**src/rtl/sc_rr_slave_port_arbiter_pkg.sv**
```systemverilog
// -----------------------------------------------------------------------------
// sc_rr_slave_port_arbiter_pkg
// Shared crossbar definitions for the slave-port arbiters:
//   - SC_ADDR_W        : address width of every master port
//   - SC_DEF_SL_BASE   : default slave window base (compared after masking)
//   - SC_DEF_SL_MASK   : default address bits that select a slave
//   - sc_arb_state_t   : arbiter FSM state encoding (IDLE=0, GRANT=1)
//   - sc_wrap_idx      : (base + off) mod n for 0 <= base, off < n
// -----------------------------------------------------------------------------
package sc_rr_slave_port_arbiter_pkg;

   localparam int          SC_ADDR_W      = 32;
   localparam logic [31:0] SC_DEF_SL_BASE = 32'h0000_0000;
   localparam logic [31:0] SC_DEF_SL_MASK = 32'h8000_0000;

   typedef enum logic {
      ST_IDLE  = 1'b0,
      ST_GRANT = 1'b1
   } sc_arb_state_t;

   // Both operands are already below n, so one conditional subtract suffices.
   function automatic int sc_wrap_idx(input int base, input int off, input int n);
      int s;
      s = base + off;
      return (s >= n) ? (s - n) : s;
   endfunction

endpackage

```
**src/rtl/sc_rr_slave_port_arbiter_prio_picker.sv**
```systemverilog
// -----------------------------------------------------------------------------
// sc_rr_prio_picker
// Combinational rotating-priority picker: returns the first set bit of the
// eligible vector, searching upward from the pointer and wrapping N-1 -> 0.
// Ports:
//   i_elig    in  [N-1:0]   eligible requesters
//   i_ptr     in  [IW-1:0]  highest-priority index (must be < N)
//   o_onehot  out [N-1:0]   one-hot winner, zero when nothing eligible
//   o_idx     out [IW-1:0]  binary winner index, zero when nothing eligible
//   o_valid   out           at least one requester eligible
// -----------------------------------------------------------------------------
module sc_rr_prio_picker
   import sc_rr_slave_port_arbiter_pkg::*;
#(
   parameter int N  = 2,
   parameter int IW = $clog2(N)
) (
   input  logic [N-1:0]  i_elig,
   input  logic [IW-1:0] i_ptr,
   output logic [N-1:0]  o_onehot,
   output logic [IW-1:0] o_idx,
   output logic          o_valid
);

   // Scan from the lowest priority upward so the last hit (the smallest
   // offset from the pointer) overrides earlier ones.
   always_comb begin
      o_onehot = '0;
      o_idx    = '0;
      o_valid  = 1'b0;
      for (int off = N - 1; off >= 0; off--) begin
         if (i_elig[sc_wrap_idx(int'(i_ptr), off, N)]) begin
            o_valid  = 1'b1;
            o_idx    = IW'(sc_wrap_idx(int'(i_ptr), off, N));
            o_onehot = N'(1) << sc_wrap_idx(int'(i_ptr), off, N);
         end
      end
   end

endmodule

```
**src/rtl/sc_rr_slave_port_arbiter.sv**
```systemverilog
// -----------------------------------------------------------------------------
// sc_rr_slave_port_arbiter
// Per-slave round-robin arbiter. Picks one decoding master, holds the grant
// until slave ack (or master abort), then rotates priority past the winner.
// Optional watchdog: define SC_RR_ARB_TIMEOUT_EN to force release after
// TIMEOUT grant cycles without ack (o_timeout pulses); otherwise o_timeout=0.
// Ports:
//   i_clk        in   clock (rising edge)
//   i_resetb     in   asynchronous active-low reset
//   i_ms_req     in   [N-1:0]    per-master request level
//   i_ms_addr    in   [32N-1:0]  per-master address, master k at [32k+:32]
//   i_sl_ack     in   single-cycle slave ack
//   o_grant      out  [N-1:0]    one-hot grant, zero when idle
//   o_grant_idx  out  [IW-1:0]   binary granted index, valid while o_busy
//   o_busy       out  slave port owned
//   o_timeout    out  one-cycle watchdog release pulse
// -----------------------------------------------------------------------------
module sc_rr_slave_port_arbiter
   import sc_rr_slave_port_arbiter_pkg::*;
#(
   parameter int          N_MASTERS = 2,
   parameter logic [31:0] SL_BASE   = SC_DEF_SL_BASE,
   parameter logic [31:0] SL_MASK   = SC_DEF_SL_MASK,
   parameter int          TIMEOUT   = 256,
   parameter int          IW        = $clog2(N_MASTERS)
) (
   input  logic                           i_clk,
   input  logic                           i_resetb,
   input  logic [N_MASTERS-1:0]           i_ms_req,
   input  logic [SC_ADDR_W*N_MASTERS-1:0] i_ms_addr,
   input  logic                           i_sl_ack,
   output logic [N_MASTERS-1:0]           o_grant,
   output logic [IW-1:0]                  o_grant_idx,
   output logic                           o_busy,
   output logic                           o_timeout
);

   if (N_MASTERS < 2 || N_MASTERS > 8 || TIMEOUT < 2) begin : g_bad_cfg
      $error("sc_rr_slave_port_arbiter: unsupported N_MASTERS/TIMEOUT");
   end

   sc_arb_state_t          r_state, w_state_next;
   logic [N_MASTERS-1:0]   r_grant, w_grant_next;
   logic [IW-1:0]          r_idx, w_idx_next;
   logic [IW-1:0]          r_ptr, w_ptr_next;
   logic                   w_timeout_next;
   logic                   w_release;
   logic                   w_wd_expired;

   logic [N_MASTERS-1:0]   w_elig;
   logic [N_MASTERS-1:0]   w_pick_onehot;
   logic [IW-1:0]          w_pick_idx;
   logic                   w_pick_valid;

   genvar gi;
   for (gi = 0; gi < N_MASTERS; gi++) begin : g_elig
      assign w_elig[gi] = i_ms_req[gi] &&
                          ((i_ms_addr[gi*SC_ADDR_W +: SC_ADDR_W] & SL_MASK) == SL_BASE);
   end

   sc_rr_prio_picker #(
      .N  (N_MASTERS),
      .IW (IW)
   ) u_picker (
      .i_elig   (w_elig),
      .i_ptr    (r_ptr),
      .o_onehot (w_pick_onehot),
      .o_idx    (w_pick_idx),
      .o_valid  (w_pick_valid)
   );

`ifdef SC_RR_ARB_TIMEOUT_EN
   localparam int CW = $clog2(TIMEOUT + 1);
   logic [CW-1:0] r_wd_cnt;

   // Counts completed GRANT cycles; zero in IDLE so it starts fresh per grant.
   always_ff @(posedge i_clk or negedge i_resetb) begin
      if (!i_resetb)
         r_wd_cnt <= '0;
      else if (r_state == ST_IDLE)
         r_wd_cnt <= '0;
      else
         r_wd_cnt <= r_wd_cnt + CW'(1);
   end

   assign w_wd_expired = (r_wd_cnt == CW'(TIMEOUT - 1));
`else
   assign w_wd_expired = 1'b0;
`endif

   always_comb begin
      w_state_next   = r_state;
      w_grant_next   = r_grant;
      w_idx_next     = r_idx;
      w_ptr_next     = r_ptr;
      w_timeout_next = 1'b0;
      w_release      = 1'b0;
      case (r_state)
         ST_IDLE: begin
            // Ack while idle is deliberately ignored.
            if (w_pick_valid) begin
               w_state_next = ST_GRANT;
               w_grant_next = w_pick_onehot;
               w_idx_next   = w_pick_idx;
            end
         end
         ST_GRANT: begin
            // Priority: ack beats abort beats watchdog.
            if (i_sl_ack || !i_ms_req[r_idx]) begin
               w_release = 1'b1;
            end else if (w_wd_expired) begin
               w_release      = 1'b1;
               w_timeout_next = 1'b1;
            end
         end
         default: w_state_next = ST_IDLE;
      endcase
      if (w_release) begin
         w_state_next = ST_IDLE;
         w_grant_next = '0;
         w_ptr_next   = (r_idx == IW'(N_MASTERS - 1)) ? '0 : r_idx + IW'(1);
      end
   end

   always_ff @(posedge i_clk or negedge i_resetb) begin
      if (!i_resetb) begin
         r_state <= ST_IDLE;
         r_grant <= '0;
         r_idx   <= '0;
         r_ptr   <= '0;
      end else begin
         r_state <= w_state_next;
         r_grant <= w_grant_next;
         r_idx   <= w_idx_next;
         r_ptr   <= w_ptr_next;
      end
   end

`ifdef SC_RR_ARB_TIMEOUT_EN
   logic r_timeout;
   always_ff @(posedge i_clk or negedge i_resetb) begin
      if (!i_resetb)
         r_timeout <= 1'b0;
      else
         r_timeout <= w_timeout_next;
   end
   assign o_timeout = r_timeout;
`else
   assign o_timeout = 1'b0;
`endif

   assign o_grant     = r_grant;
   assign o_grant_idx = r_idx;
   assign o_busy      = (r_state == ST_GRANT);

endmodule
```
**config.mk**
```make
export PLATFORM = ihp-sg13g2
export DESIGN_NAME = sc_rr_slave_port_arbiter
export DESIGN_NICKNAME = d
export VERILOG_FILES = /design/src/rtl/sc_rr_slave_port_arbiter_pkg.sv /design/src/rtl/sc_rr_slave_port_arbiter_prio_picker.sv /design/src/rtl/sc_rr_slave_port_arbiter.sv
export SDC_FILE = /design/constraint.sdc
export NUM_CORES = 1
export LEC_CHECK = 0
export ABC_AREA = 1
export BUFFER_PORTS_ARGS = -buffer_cell sg13g2_buf_4
export CORE_AREA = 20 20 83 86
export CTS_CLUSTER_SIZE = 7
export DETAILED_ROUTE_END_ITERATION = 12
export DIE_AREA = 0 0 103 106
export GPL_ROUTABILITY_DRIVEN = 0
export MAX_ROUTING_LAYER = Metal4
export PLACE_DENSITY_LB_ADDON = 0.12
export SKIP_LAST_GASP = 1
export SYNTH_ARGS = -nofsm -noshare
export SYNTH_HDL_FRONTEND = slang
export SYNTH_HIERARCHICAL = 1
export SYNTH_SLANG_ARGS = --single-unit
```
**constraint.sdc**
```tcl
create_clock -name i_clk -period 0.9 [get_ports i_clk]
set_clock_uncertainty 0.05 [all_clocks]
set_input_delay 0.135 -clock i_clk [delete_from_list [all_inputs] [get_ports i_clk]]
set_output_delay 0.135 -clock i_clk [all_outputs]
set_load 0.1 [all_outputs]
```
==> metrics.md, run 1 <==
| Metric | Value |
|---|---|
| Outcome | `finished clean` |
| Fmax | `roughly 1300 MHz` |
| Remaining antenna violation count | `0` |
| Antenna diodes | `0` |
| Max Cap Viol | `0` |
| GR Util All Layers | `0.02328` |
| Postcts setup bufs | `0` |
| Syn Std Cell Area | `531.6 µm²` |
| Maximum fanout along the worst path | `4` |
| Critical register-to-register path startpoint | `o_grant_idx` |
| Worst Hold Class | `in -> async` |
| Initial antenna violation count | `0` |
| Root Buffer | `buf_2` |
| Minimum clock period | `0.7628 ns` |
| Clk buf depth | `2` |
| Main synth FF type | `dfrbpq_1` |
| CTS tree | `built` |
| Synth area leader | `dfrbpq_1` |
| Initial core utilization | `0.1409` |
| Period utilization | `0.8476` |
| Pwr per Cell Area | `1059 mW/mm²` |
| TritonCTS Buffers | `3` |
| Worst Setup Slack, final | `0.1372 ns` |
| Vias | `between 200 and 250` |
| Overall die width | `approximately 100 µm` |
| Crit path capture type | `register` |
| Residual DRC count | `0` |
| # resized after CTS | `0` |
| Yosys top cell area share | `0.4608` |
| Slew @ Worst Pin | `between 0.15 and 0.2 ns` |
| First-pass GRT wire length | `between 1.5 and 2 mm` |
| Vias per cell | `4.273` |
| Routed length on Metal3 | `~480 µm` |
| Routed WL per cell | `a little under 20 µm` |
| Commonest cells after routing, fill and taps aside | `buf_4 (10), nand2_1 (7), buf_1 (6)` |
| Die height | `approximately 110 µm` |
| Layout net count | `about 130` |
| H-tree depth | `1` |
| Share of layout cells above drive strength 1 | `0.4727` |
| Filler cell count | `296` |
| Drt pass-1 iters | `4` |
| Gr ovfl total | `0` |
| Max IR drop VDD | `0.007020 V` |
| I/O Buffers | `10` |
| Boundary Pins | `74` |
| Yosys warning total | `4` |
| Post-synthesis net count | `106` |
| Core region area | `0.003774 mm²` |
| Total wire length | `1.087 mm` |
| Setup TNS | `0 ns` |
| Cells after synthesis | `37` |
| Final setup violation count | `0` |
| DRT Metal2 WL | `roughly 610 µm` |
| Full die area | `0.01092 mm²` |
| Crit path DAT | `about 0.74 ns` |
| Commonest non-fill, non-tap cell in the layout | `buf_4` |
| N_taps | `0` |
| RSZ-0062 raised after global routing | `no` |
| Max-fanout violation count | `0` |
| DP Worst Slack | `-0.04879 ns` |
| Clock slew at reported path FFs | `0.04 ns` |
| CP startpoint kind | `input port` |
| Layout overhead on the synthesized area | `39.59%` |
| Worst R2R Path Depth | `6` |
| Yosys reg bits | `5` |
| Clock Latency Late Sink | `roughly 0.15 ns` |
| Post-Syn Area per Cell | `14.37 µm²` |
| Relative slew margins | `0.9368` |
| Largest net degree at the start of global routing | `6` |
| Vias in the first global route | `between 200 and 300` |
| Post-synthesis cell type count | `16` |
| Post-CTS Hold Fix Bufs | `0` |
| Sequential-to-total area share from yosys stat | `0.4608` |
| Max-slew violations | `0` |
| Worst R2R End | `r_ptr` |
| CTS sink cnt | `5` |
| Final Hold Fails | `0` |
| Reg2reg setup slack | `roughly 0.2 ns` |
| Critical path class | `in -> reg` |
| Cell leakage power | `188.9 nW` |
| Row count | `16` |
| Critical Path RT | `0.87 ns` |
| CP Launch Point | `i_ms_req[0]` |
| Synth area leaders | `dfrbpq_1 (46%), nand2_1 (9.6%), a21oi_2 (5.5%), inv_1 (4.1%), inv_4 (4.1%)` |
| DR WL Metal4 | `0 µm` |
| Drt initial violations | `11` |
==> cell usage after synthesis (2+ instances only) <==
library cell,number
buf_1,2
nand3_1,2
dfrbpq_1,5
nand2_2,2
nand2_1,7
o21ai_1,2
inv_4,2
nor2_2,2
inv_2,2
a21oi_2,2
inv_1,4
==> kinds of logic (layout without fill, tap and decap cells) <==
group	count (synthesis)	count (layout)	synth area share
other	1	1	0.01365
multiplexers	1	1	0.03413
buffers and inverters	10	28	0.1365
AO/OA/AOI/OAI	4	4	0.08874
flip-flops	5	5	0.4608
AND/OR/NAND/NOR	16	16	0.2662
==> cell type report <==
type,count,area [µm²],share of cell area
Multi-Input combinational cell,21,206.8,0.2787
Clock buffer,3,27.22,0.03667
Tie cell,1,7.258,0.009780
Timing Repair Buffer,16,188.7,0.2543
Inverter,8,58.06,0.07824
Clock inverter,1,5.443,0.007335
Sequential cell,5,248.6,0.3350
==> worst max path at each step <==
stage | cells after the start | endpoint
global placement | 9 | o_grant[1]
detailed placement | 9 | o_grant[1]
finish | 7 | o_grant_idx
floorplan | 6 | o_grant[0]
CTS | 9 | o_grant[1]
global route | 9 | o_grant[0]
==> metal layers <==
layer,share of wire,vias up,global-route usage
Metal2,0.56,88,0.03954
Metal3,0.44,0,0.02831
Metal5,0,-,-
Metal1,-,147,-
Metal4,0,0,0
==> worst max-delay path, cell delays in order <==
cell and delay (ns):
buf_4 0.07, nor2b_1 0.17, inv_4 0.05, nand2_1 0.03, inv_1 0.04, nor2_2 0.08
mux2_1 0.17
==> sequential cells by signal, summed over array words and instances (netlist names) <==
signal,count
o_grant_idx,1
o_busy,1
r_ptr,1
o_grant,2
==> where the power goes <==
part           switching [W]  internal, W
registers          0.0000335     0.000373
clock network      0.0000579    0.0000687
logic               0.000172    0.0000806
total               0.000263     0.000523
==> per-stage QoR <==
| stage | hold WS [ns] | utilization | area (µm²) | std cells | power (W) |
|---|---|---|---|---|---|
| 2_1_floorplan | 0.1820 | - | 535.2 | 37 | 0.0005863 |
| 3_3_place_gp | 0.2438 | 0.1880 | 709.4 | 51 | 0.0006686 |
| 3_5_place_dp | 0.2455 | 0.1880 | 709.4 | 51 | 0.0006688 |
| 4_1_cts | 0.1329 | 0.1966 | 742.1 | 55 | 0.0007953 |
| 5_1_grt | 0.1268 | 0.1966 | 742.1 | 55 | 0.0008249 |
| 6_report | 0.1340 | 0.1966 | 742.1 | 55 | 0.0007858 |
No activity file was read; power rests on OpenSTA's default activity.
==> inputs of run 2 (changes only) <==
--- a/config.mk
+++ b/config.mk
@@ -5,7 +5,7 @@
 export SDC_FILE = /design/constraint.sdc
 export NUM_CORES = 1
 export LEC_CHECK = 0
-export ABC_AREA = 1
+export ABC_AREA = 0
 export BUFFER_PORTS_ARGS = -buffer_cell sg13g2_buf_4
 export CORE_AREA = 20 20 83 86
 export CTS_CLUSTER_SIZE = 7
==> constraint.sdc (replaced) <==
create_clock -name i_clk -period 0.8 [get_ports i_clk]
set_clock_uncertainty 0.05 [all_clocks]
set_input_delay 0.12 -clock i_clk [delete_from_list [all_inputs] [get_ports i_clk]]
set_output_delay 0.12 -clock i_clk [all_outputs]
set_load 0.1 [all_outputs]
==> metrics.md, run 2 <==
| Metric | Value |
|---|---|
| Outcome | `finished clean` |
| Share of layout cells above drive strength 1 | `0.4107 (-0.06201)` |
| Final Hold Fails | `0 (unchanged)` |
| Most common cell in the synthesized netlist | `dfrbpq_1` |
| DP Worst Slack | `-0.1269 ns (-0.07807 ns)` |
| First-pass GRT wire length | `1.965 mm (+11%)` |
| Critical Path Sink | `o_grant[0]` |
| Worst R2R End | `o_grant[0]` |
| Post-DP HPWL | `1.037 mm` |
| Worst Hold Class | `in -> async` |
| TritonCTS Buffers | `3 (unchanged)` |
| Synth area leaders | `dfrbpq_1 (47%), mux2_1 (10%), nor2b_1 (6.9%), a21oi_1 (5.2%), nand2b_1 (5.2%)` |
| Yosys warning total | `4 (unchanged)` |
| WP buf/inv | `1 (-2)` |
| Max IR drop VDD | `0.005013 V (-29%)` |
| Post-synthesis net count | `103 (-2.8%)` |
| Yosys reg bits | `5 (unchanged)` |
| Relative slew margins | `0.9547 (+0.01791)` |
| H-tree depth | `1 (unchanged)` |
| Max Cap Viol | `0 (unchanged)` |
| Fmax | `1316 MHz` |
| Critical register-to-register path startpoint | `o_grant_idx` |
| Maximum fanout along the worst path | `3 (-1)` |
| Final Instance Area | `798.3 µm² (+7.6%)` |
| Setup TNS | `0 ns (unchanged)` |
| Total wire length | `1.183 mm (+8.8%)` |
| Core region area | `0.003774 mm² (unchanged)` |
| Final setup violation count | `0 (unchanged)` |
| CP startpoint kind | `register` |
| Max reg flops | `2 (unchanged)` |
| Full die area | `0.01092 mm² (unchanged)` |
| I/O Buffers | `10 (unchanged)` |
| Sequential-to-total area share from yosys stat | `0.4655 (+0.004766)` |
| Cell leakage power | `187.6 nW (-0.66%)` |
| Overall die width | `103 µm (unchanged)` |
| Initial antenna violation count | `0 (unchanged)` |
| Die height | `106 µm (unchanged)` |
| Residual DRC count | `0 (unchanged)` |
| Worst Setup Slack, final | `0.04021 ns (-0.09699 ns)` |
| Clock Latency Late Sink | `0.14 ns (about the same)` |
| Post-Syn Area per Cell | `15.48 µm² (+7.7%)` |
| Remaining antenna violation count | `0 (unchanged)` |
| Synth area leader | `dfrbpq_1` |
| N_taps | `0 (unchanged)` |
| CP Depth | `4 (-3)` |
| Slew @ Worst Pin | `0.1136 ns (-0.04490 ns)` |
| Yosys top cell area share | `0.4655 (+0.004766)` |
| Critical path class | `reg -> reg` |
| Period utilization | `0.9497` |
| Boundary Pins | `74 (unchanged)` |
| Top post-synthesis cells by count | `dfrbpq_1 (5), inv_1 (4), nor2b_1 (4)` |
| Vias | `251 (+6.8%)` |
| RSZ-0062 raised after global routing | `yes` |
| Crit path DAT | `0.72 ns (-0.02 ns)` |
| CP delay by family, top | `flip-flops` |
| Layout overhead on the synthesized area | `51.72%` |
| Crit path capture type | `register` |
| Commonest cells after routing, fill and taps aside | `buf_4 (10), buf_1 (8), inv_1 (5)` |
| Commonest non-fill, non-tap cell in the layout | `buf_4` |
| Initial core utilization | `0.1394 (-0.001442)` |
| Critical Path RT | `0.76 ns (-0.11 ns)` |
| CTS sink cnt | `5 (unchanged)` |
| Reg2reg setup slack | `0.04 ns (-0.16 ns)` |
| Main synth FF type | `dfrbpq_1` |
| Vias per cell | `4.482 (+4.9%)` |
| Crit-path slowest cell | `dfrbpq_2` |
| Vias in the first global route | `309 (+8.4%)` |
| Minimum clock period | `0.7598 ns` |
| Root Buffer | `buf_2` |
| Critical Path, Cell by Cell | `mux2_1 -> nand3b_1 -> buf_4 -> o21ai_1` |
| Layout net count | `126 (+0.80%)` |
| Max-fanout violation count | `0 (unchanged)` |
| Clk buf depth | `2 (unchanged)` |
| Routed WL per cell | `21.13 µm (+6.9%)` |
| Largest stage delay on the critical path | `0.19 ns (+0.02 ns)` |
| Pwr per Cell Area | `1122 mW/mm² (+6.0%)` |
| Gr ovfl total | `0 (unchanged)` |
| Row count | `16 (unchanged)` |
| CP Launch Point | `o_grant_idx` |
| Max-slew violations | `0 (unchanged)` |
| Worst R2R Path Depth | `4 (-2)` |
| GR Util All Layers | `0.02585 (+0.002572)` |
| Largest net degree at the start of global routing | `6 (unchanged)` |
| CTS tree | `built` |
| Post-synthesis cell type count | `14 (-2)` |
| Drt initial violations | `8 (-3)` |
| Syn Std Cell Area | `526.2 µm² (-1.0%)` |
| Placed Area | `729.4 µm² (+2.8%)` |
| Drt pass-1 iters | `2 (-2)` |
| Clock slew at reported path FFs | `0.04 ns (about the same)` |
| Antenna diodes | `0 (unchanged)` |
| Cells after synthesis | `34 (-8.1%)` |
-- run 2: kinds of logic (layout without fill, tap and decap cells) --
| logic type | count (synthesis) | count (layout) | synth area share |
|---|---|---|---|
| and+or+nand+nor | 12 | 12 | 0.2069 |
| DFF | 5 | 5 | 0.4655 |
| muxes | 4 | 4 | 0.1414 |
| buffers and inverters | 6 | 28 | 0.06897 |
| other | 1 | 1 | 0.01379 |
| AOI/OAI and AO/OA | 6 | 6 | 0.1034 |
-- run 2: worst reg2reg max path: cells and delay by family (launching register included) --
| family | cells | stage delay, ns |
|---|---|---|
| AOI/OAI and AO/OA | 1 | 0.07 |
| muxes | 1 | 0.13 |
| and+or+nand+nor | 1 | 0.09 |
| DFF | 1 | 0.19 |
| buffers and inverters | 1 | 0.10 |
-- run 2: cell type report --
cell class,instances,area [µm²]
clock buffer,3,27.22
clock inverter,1,5.443
fill,281,2976
inverter,4,21.77
multi-input combinational,22,248.6
sequential,5,252.2
tie,1,7.258
timing repair buffer,20,235.9
-- run 2: metal layers --
metal	GRT usage	wire (µm)	up-vias
Metal5	-	0	-
Metal2	0.04046	611	97
Metal4	0	0	0
Metal1	-	-	154
Metal3	0.03390	572	0
-- run 2: metrics by stage --
stage | hold slack [ns] | instances | total power (W) | util
after floorplan | 0.1670 | 34 | 0.0006405 | -
after global placement | 0.2497 | 51 | 0.0007450 | 0.1933
after detailed placement | 0.2556 | 51 | 0.0007450 | 0.1933
after CTS | 0.1227 | 56 | 0.0008903 | 0.2058
after global routing | 0.1110 | 56 | 0.0009494 | 0.2115
final | 0.1239 | 56 | 0.0008957 | 0.2115
-- run 2: what timing repair did --
action,CTS,global route
hold buffers,0,0
gates resized for setup,0,5
setup buffers,1,0
setup endpoints to repair,1,4
pin swaps,0,1
endpoints found under the hold margin,0,0
-- run 2: how the worst min path moves through the flow --
| stage | start | to | slack (ns) | cells past startpoint |
|---|---|---|---|---|
| 6_report | i_resetb | o_grant_idx | 0.12 | 1 |
| 5_1_grt | i_resetb | o_grant_idx | 0.11 | 1 |
| 4_1_cts | i_resetb | o_grant_idx | 0.12 | 1 |
| 3_5_place_dp | o_grant[0] | o_grant[0] | 0.26 | 2 |
| 3_3_place_gp | o_grant[0] | o_grant[0] | 0.25 | 2 |
| 2_1_floorplan | i_resetb | r_ptr | 0.17 | 0 |
-- run 2: power breakdown --
part,switching (W),internal (W)
clock network,0.0000632,0.0000772
registers,0.0000225,0.000415
logic,0.000185,0.000132
==> inputs of run 3 (changes only) <==
--- a/config.mk
+++ b/config.mk
@@ -14,6 +14,7 @@
 export GPL_ROUTABILITY_DRIVEN = 0
 export MAX_ROUTING_LAYER = Metal4
 export PLACE_DENSITY_LB_ADDON = 0.12
+export REMOVE_ABC_BUFFERS = 1
 export SKIP_LAST_GASP = 1
 export SYNTH_ARGS = -nofsm -noshare
 export SYNTH_HDL_FRONTEND = slang
==> metrics.md, run 3 (synthesized netlist as in run 2, its figures left out) <==
| Metric | Value |
|---|---|
| Critical path class | `reg -> reg` |
| Commonest non-fill, non-tap cell in the layout | `buf_4` |
| Total wire length | `1.279 mm (+8.1%)` |
| Drt pass-1 iters | `4 (+2)` |
| Maximum fanout along the worst path | `3 (unchanged)` |
| Crit path DAT | `0.76 ns (+0.04 ns)` |
| Crit path capture type | `register` |
| GRT busiest layer | `Metal2` |
| I/O Buffers | `10 (unchanged)` |
| Layout Utilization | `0.2087 (-0.002884)` |
| Critical Path RT | `0.76 ns (about the same)` |
| Max IR drop VDD | `0.01128 V (+130%)` |
| Vias in the first global route | `324 (+4.9%)` |
| Clock slew at reported path FFs | `0.04 ns (about the same)` |
| Remaining antenna violation count | `0 (unchanged)` |
| Fmax | `1247 MHz (-5.2%)` |
| First-pass GRT wire length | `2.016 mm (+2.6%)` |
| N_taps | `0 (unchanged)` |
| Layout net count | `126 (unchanged)` |
| Sequential Area | `246.8 µm² (-2.2%)` |
| Relative slew margins | `0.9378 (-0.01690)` |
| Row count | `16 (unchanged)` |
| CTS tree | `built` |
| Overall die width | `103 µm (unchanged)` |
| Clk buf depth | `2 (unchanged)` |
| Layout overhead on the synthesized area | `49.66%` |
| Outcome | `finished with violations` |
| Clock Latency Late Sink | `0.15 ns (about the same)` |
| Residual DRC count | `0 (unchanged)` |
| Share of layout cells above drive strength 1 | `0.3214 (-0.08929)` |
| Max-slew violations | `0 (unchanged)` |
| Die height | `106 µm (unchanged)` |
| Vias per cell | `5.000 (+12%)` |
| Minimum clock period | `0.8016 ns (+0.04185 ns)` |
| Routed WL per cell | `22.84 µm (+8.1%)` |
| Multi-input gate area | `237.7 µm² (-4.4%)` |
| Slew @ Worst Pin | `0.1559 ns (+0.04236 ns)` |
| TritonCTS Buffers | `3 (unchanged)` |
| Final Hold Fails | `0 (unchanged)` |
| Full die area | `0.01092 mm² (unchanged)` |
| Postcts setup bufs | `0 (-1)` |
| GRT Metal4 Usage | `0 (unchanged)` |
| Initial core utilization | `0.1394 (unchanged)` |
| Power, Total | `0.0009120 W (+1.8%)` |
| Commonest cells after routing, fill and taps aside | `buf_4 (8), buf_1 (7), buf_2 (6)` |
| Initial antenna violation count | `0 (unchanged)` |
| CTS sink cnt | `5 (unchanged)` |
| Largest net degree at the start of global routing | `6 (unchanged)` |
| Pwr per Cell Area | `1158 mW/mm² (+3.2%)` |
| Final setup violation count | `1 (+1)` |
| Reg2reg setup slack | `-0.002 ns (-0.04 ns)` |
| Period utilization | `1.002 (+0.05232)` |
| Filler cell count | `284 (+1.1%)` |
| Metal3 usage | `0.02897 (-0.004937)` |
| Vias | `280 (+12%)` |
| Worst Setup Slack, final | `-0.001644 ns (-0.04185 ns)` |
| Post-DP HPWL | `1.103 mm (+6.4%)` |
| Max reg flops | `2 (unchanged)` |
| Boundary Pins | `74 (unchanged)` |
| CP startpoint kind | `register` |
| Cell leakage power | `188.3 nW (+0.34%)` |
| Max-fanout violation count | `0 (unchanged)` |
| Max Cap Viol | `0 (unchanged)` |
| Drt initial violations | `2 (-6)` |
| GR Util All Layers | `0.02572 (-0.0001354)` |
| Worst Hold Class | `in -> async` |
| Root Buffer | `buf_2` |
| Failing checks | `setup timing` |
| Core region area | `0.003774 mm² (unchanged)` |
| Gr ovfl total | `0 (unchanged)` |
| Antenna diodes | `0 (unchanged)` |
| Metal2 usage | `0.04690 (+0.006437)` |
| RSZ-0062 raised after global routing | `yes` |
| H-tree depth | `1 (unchanged)` |
[run 3: critical path, cell delays in order (launching register included)]
cell      delay, ns
dfrbpq_2       0.19
mux2_1         0.13
nand3b_1       0.16
o21ai_1        0.13
[run 3: final cells by class]
cell class / instances / area share
clock buffer: 3 / 0.03456
clock inverter: 1 / 0.006912
inverter: 4 / 0.02765
multi-input combinational: 22 / 0.3018
sequential: 5 / 0.3134
tie: 1 / 0.009217
timing repair buffer: 20 / 0.3065
[run 3: where the power goes]
group | internal, W | switching (W) | total (W)
Sequential | 0.000410 | 0.0000215 | 0.000431
Clock | 0.0000774 | 0.0000683 | 0.000146
Combinational | 0.000142 | 0.000193 | 0.000335
[run 3: metrics by stage]
stage          area [µm²]  setup WS [ns]  hold WS, ns  cells   TNS (ns)
3_3_place_gp        733.0        -0.1194       0.2605     52    -0.3905
3_5_place_dp        733.0        -0.1136       0.2629     52    -0.3703
2_1_floorplan       511.7        -0.2600       0.1670     32     -1.013
5_1_grt             787.5       -0.05629       0.1176     56    -0.1578
4_1_cts             783.8      -0.009700       0.1229     56   -0.02005
6_report            787.5      -0.001644       0.1186     56  -0.001644
[run 3: worst paths after layout]
path	cells past startpoint	endpoint	from
min reg2reg	2	o_grant[1]	o_grant[1]
max reg2reg	3	o_grant[0]	o_grant_idx
min	1	o_busy	i_resetb
max in group asynchronous	1	o_grant[0]	i_resetb
max	3	o_grant[0]	o_grant_idx
min in group i_clk	4	r_ptr	i_sl_ack
[run 3: layer usage]
| metal | up-vias | wire (µm) |
|---|---|---|
| Metal2 | 124 | 669 |
| Metal5 | - | 0 |
| Metal4 | 0 | 6 |
| Metal3 | 2 | 602 |
| Metal1 | 154 | - |
[run 3: what timing repair did]
action                                 in CTS  in global routing
hold buffers                                0                  0
pin swaps                                   0                  1
setup endpoints to repair                   5                  5
endpoints found under the hold margin       0                  0
resized for setup                           2                  2
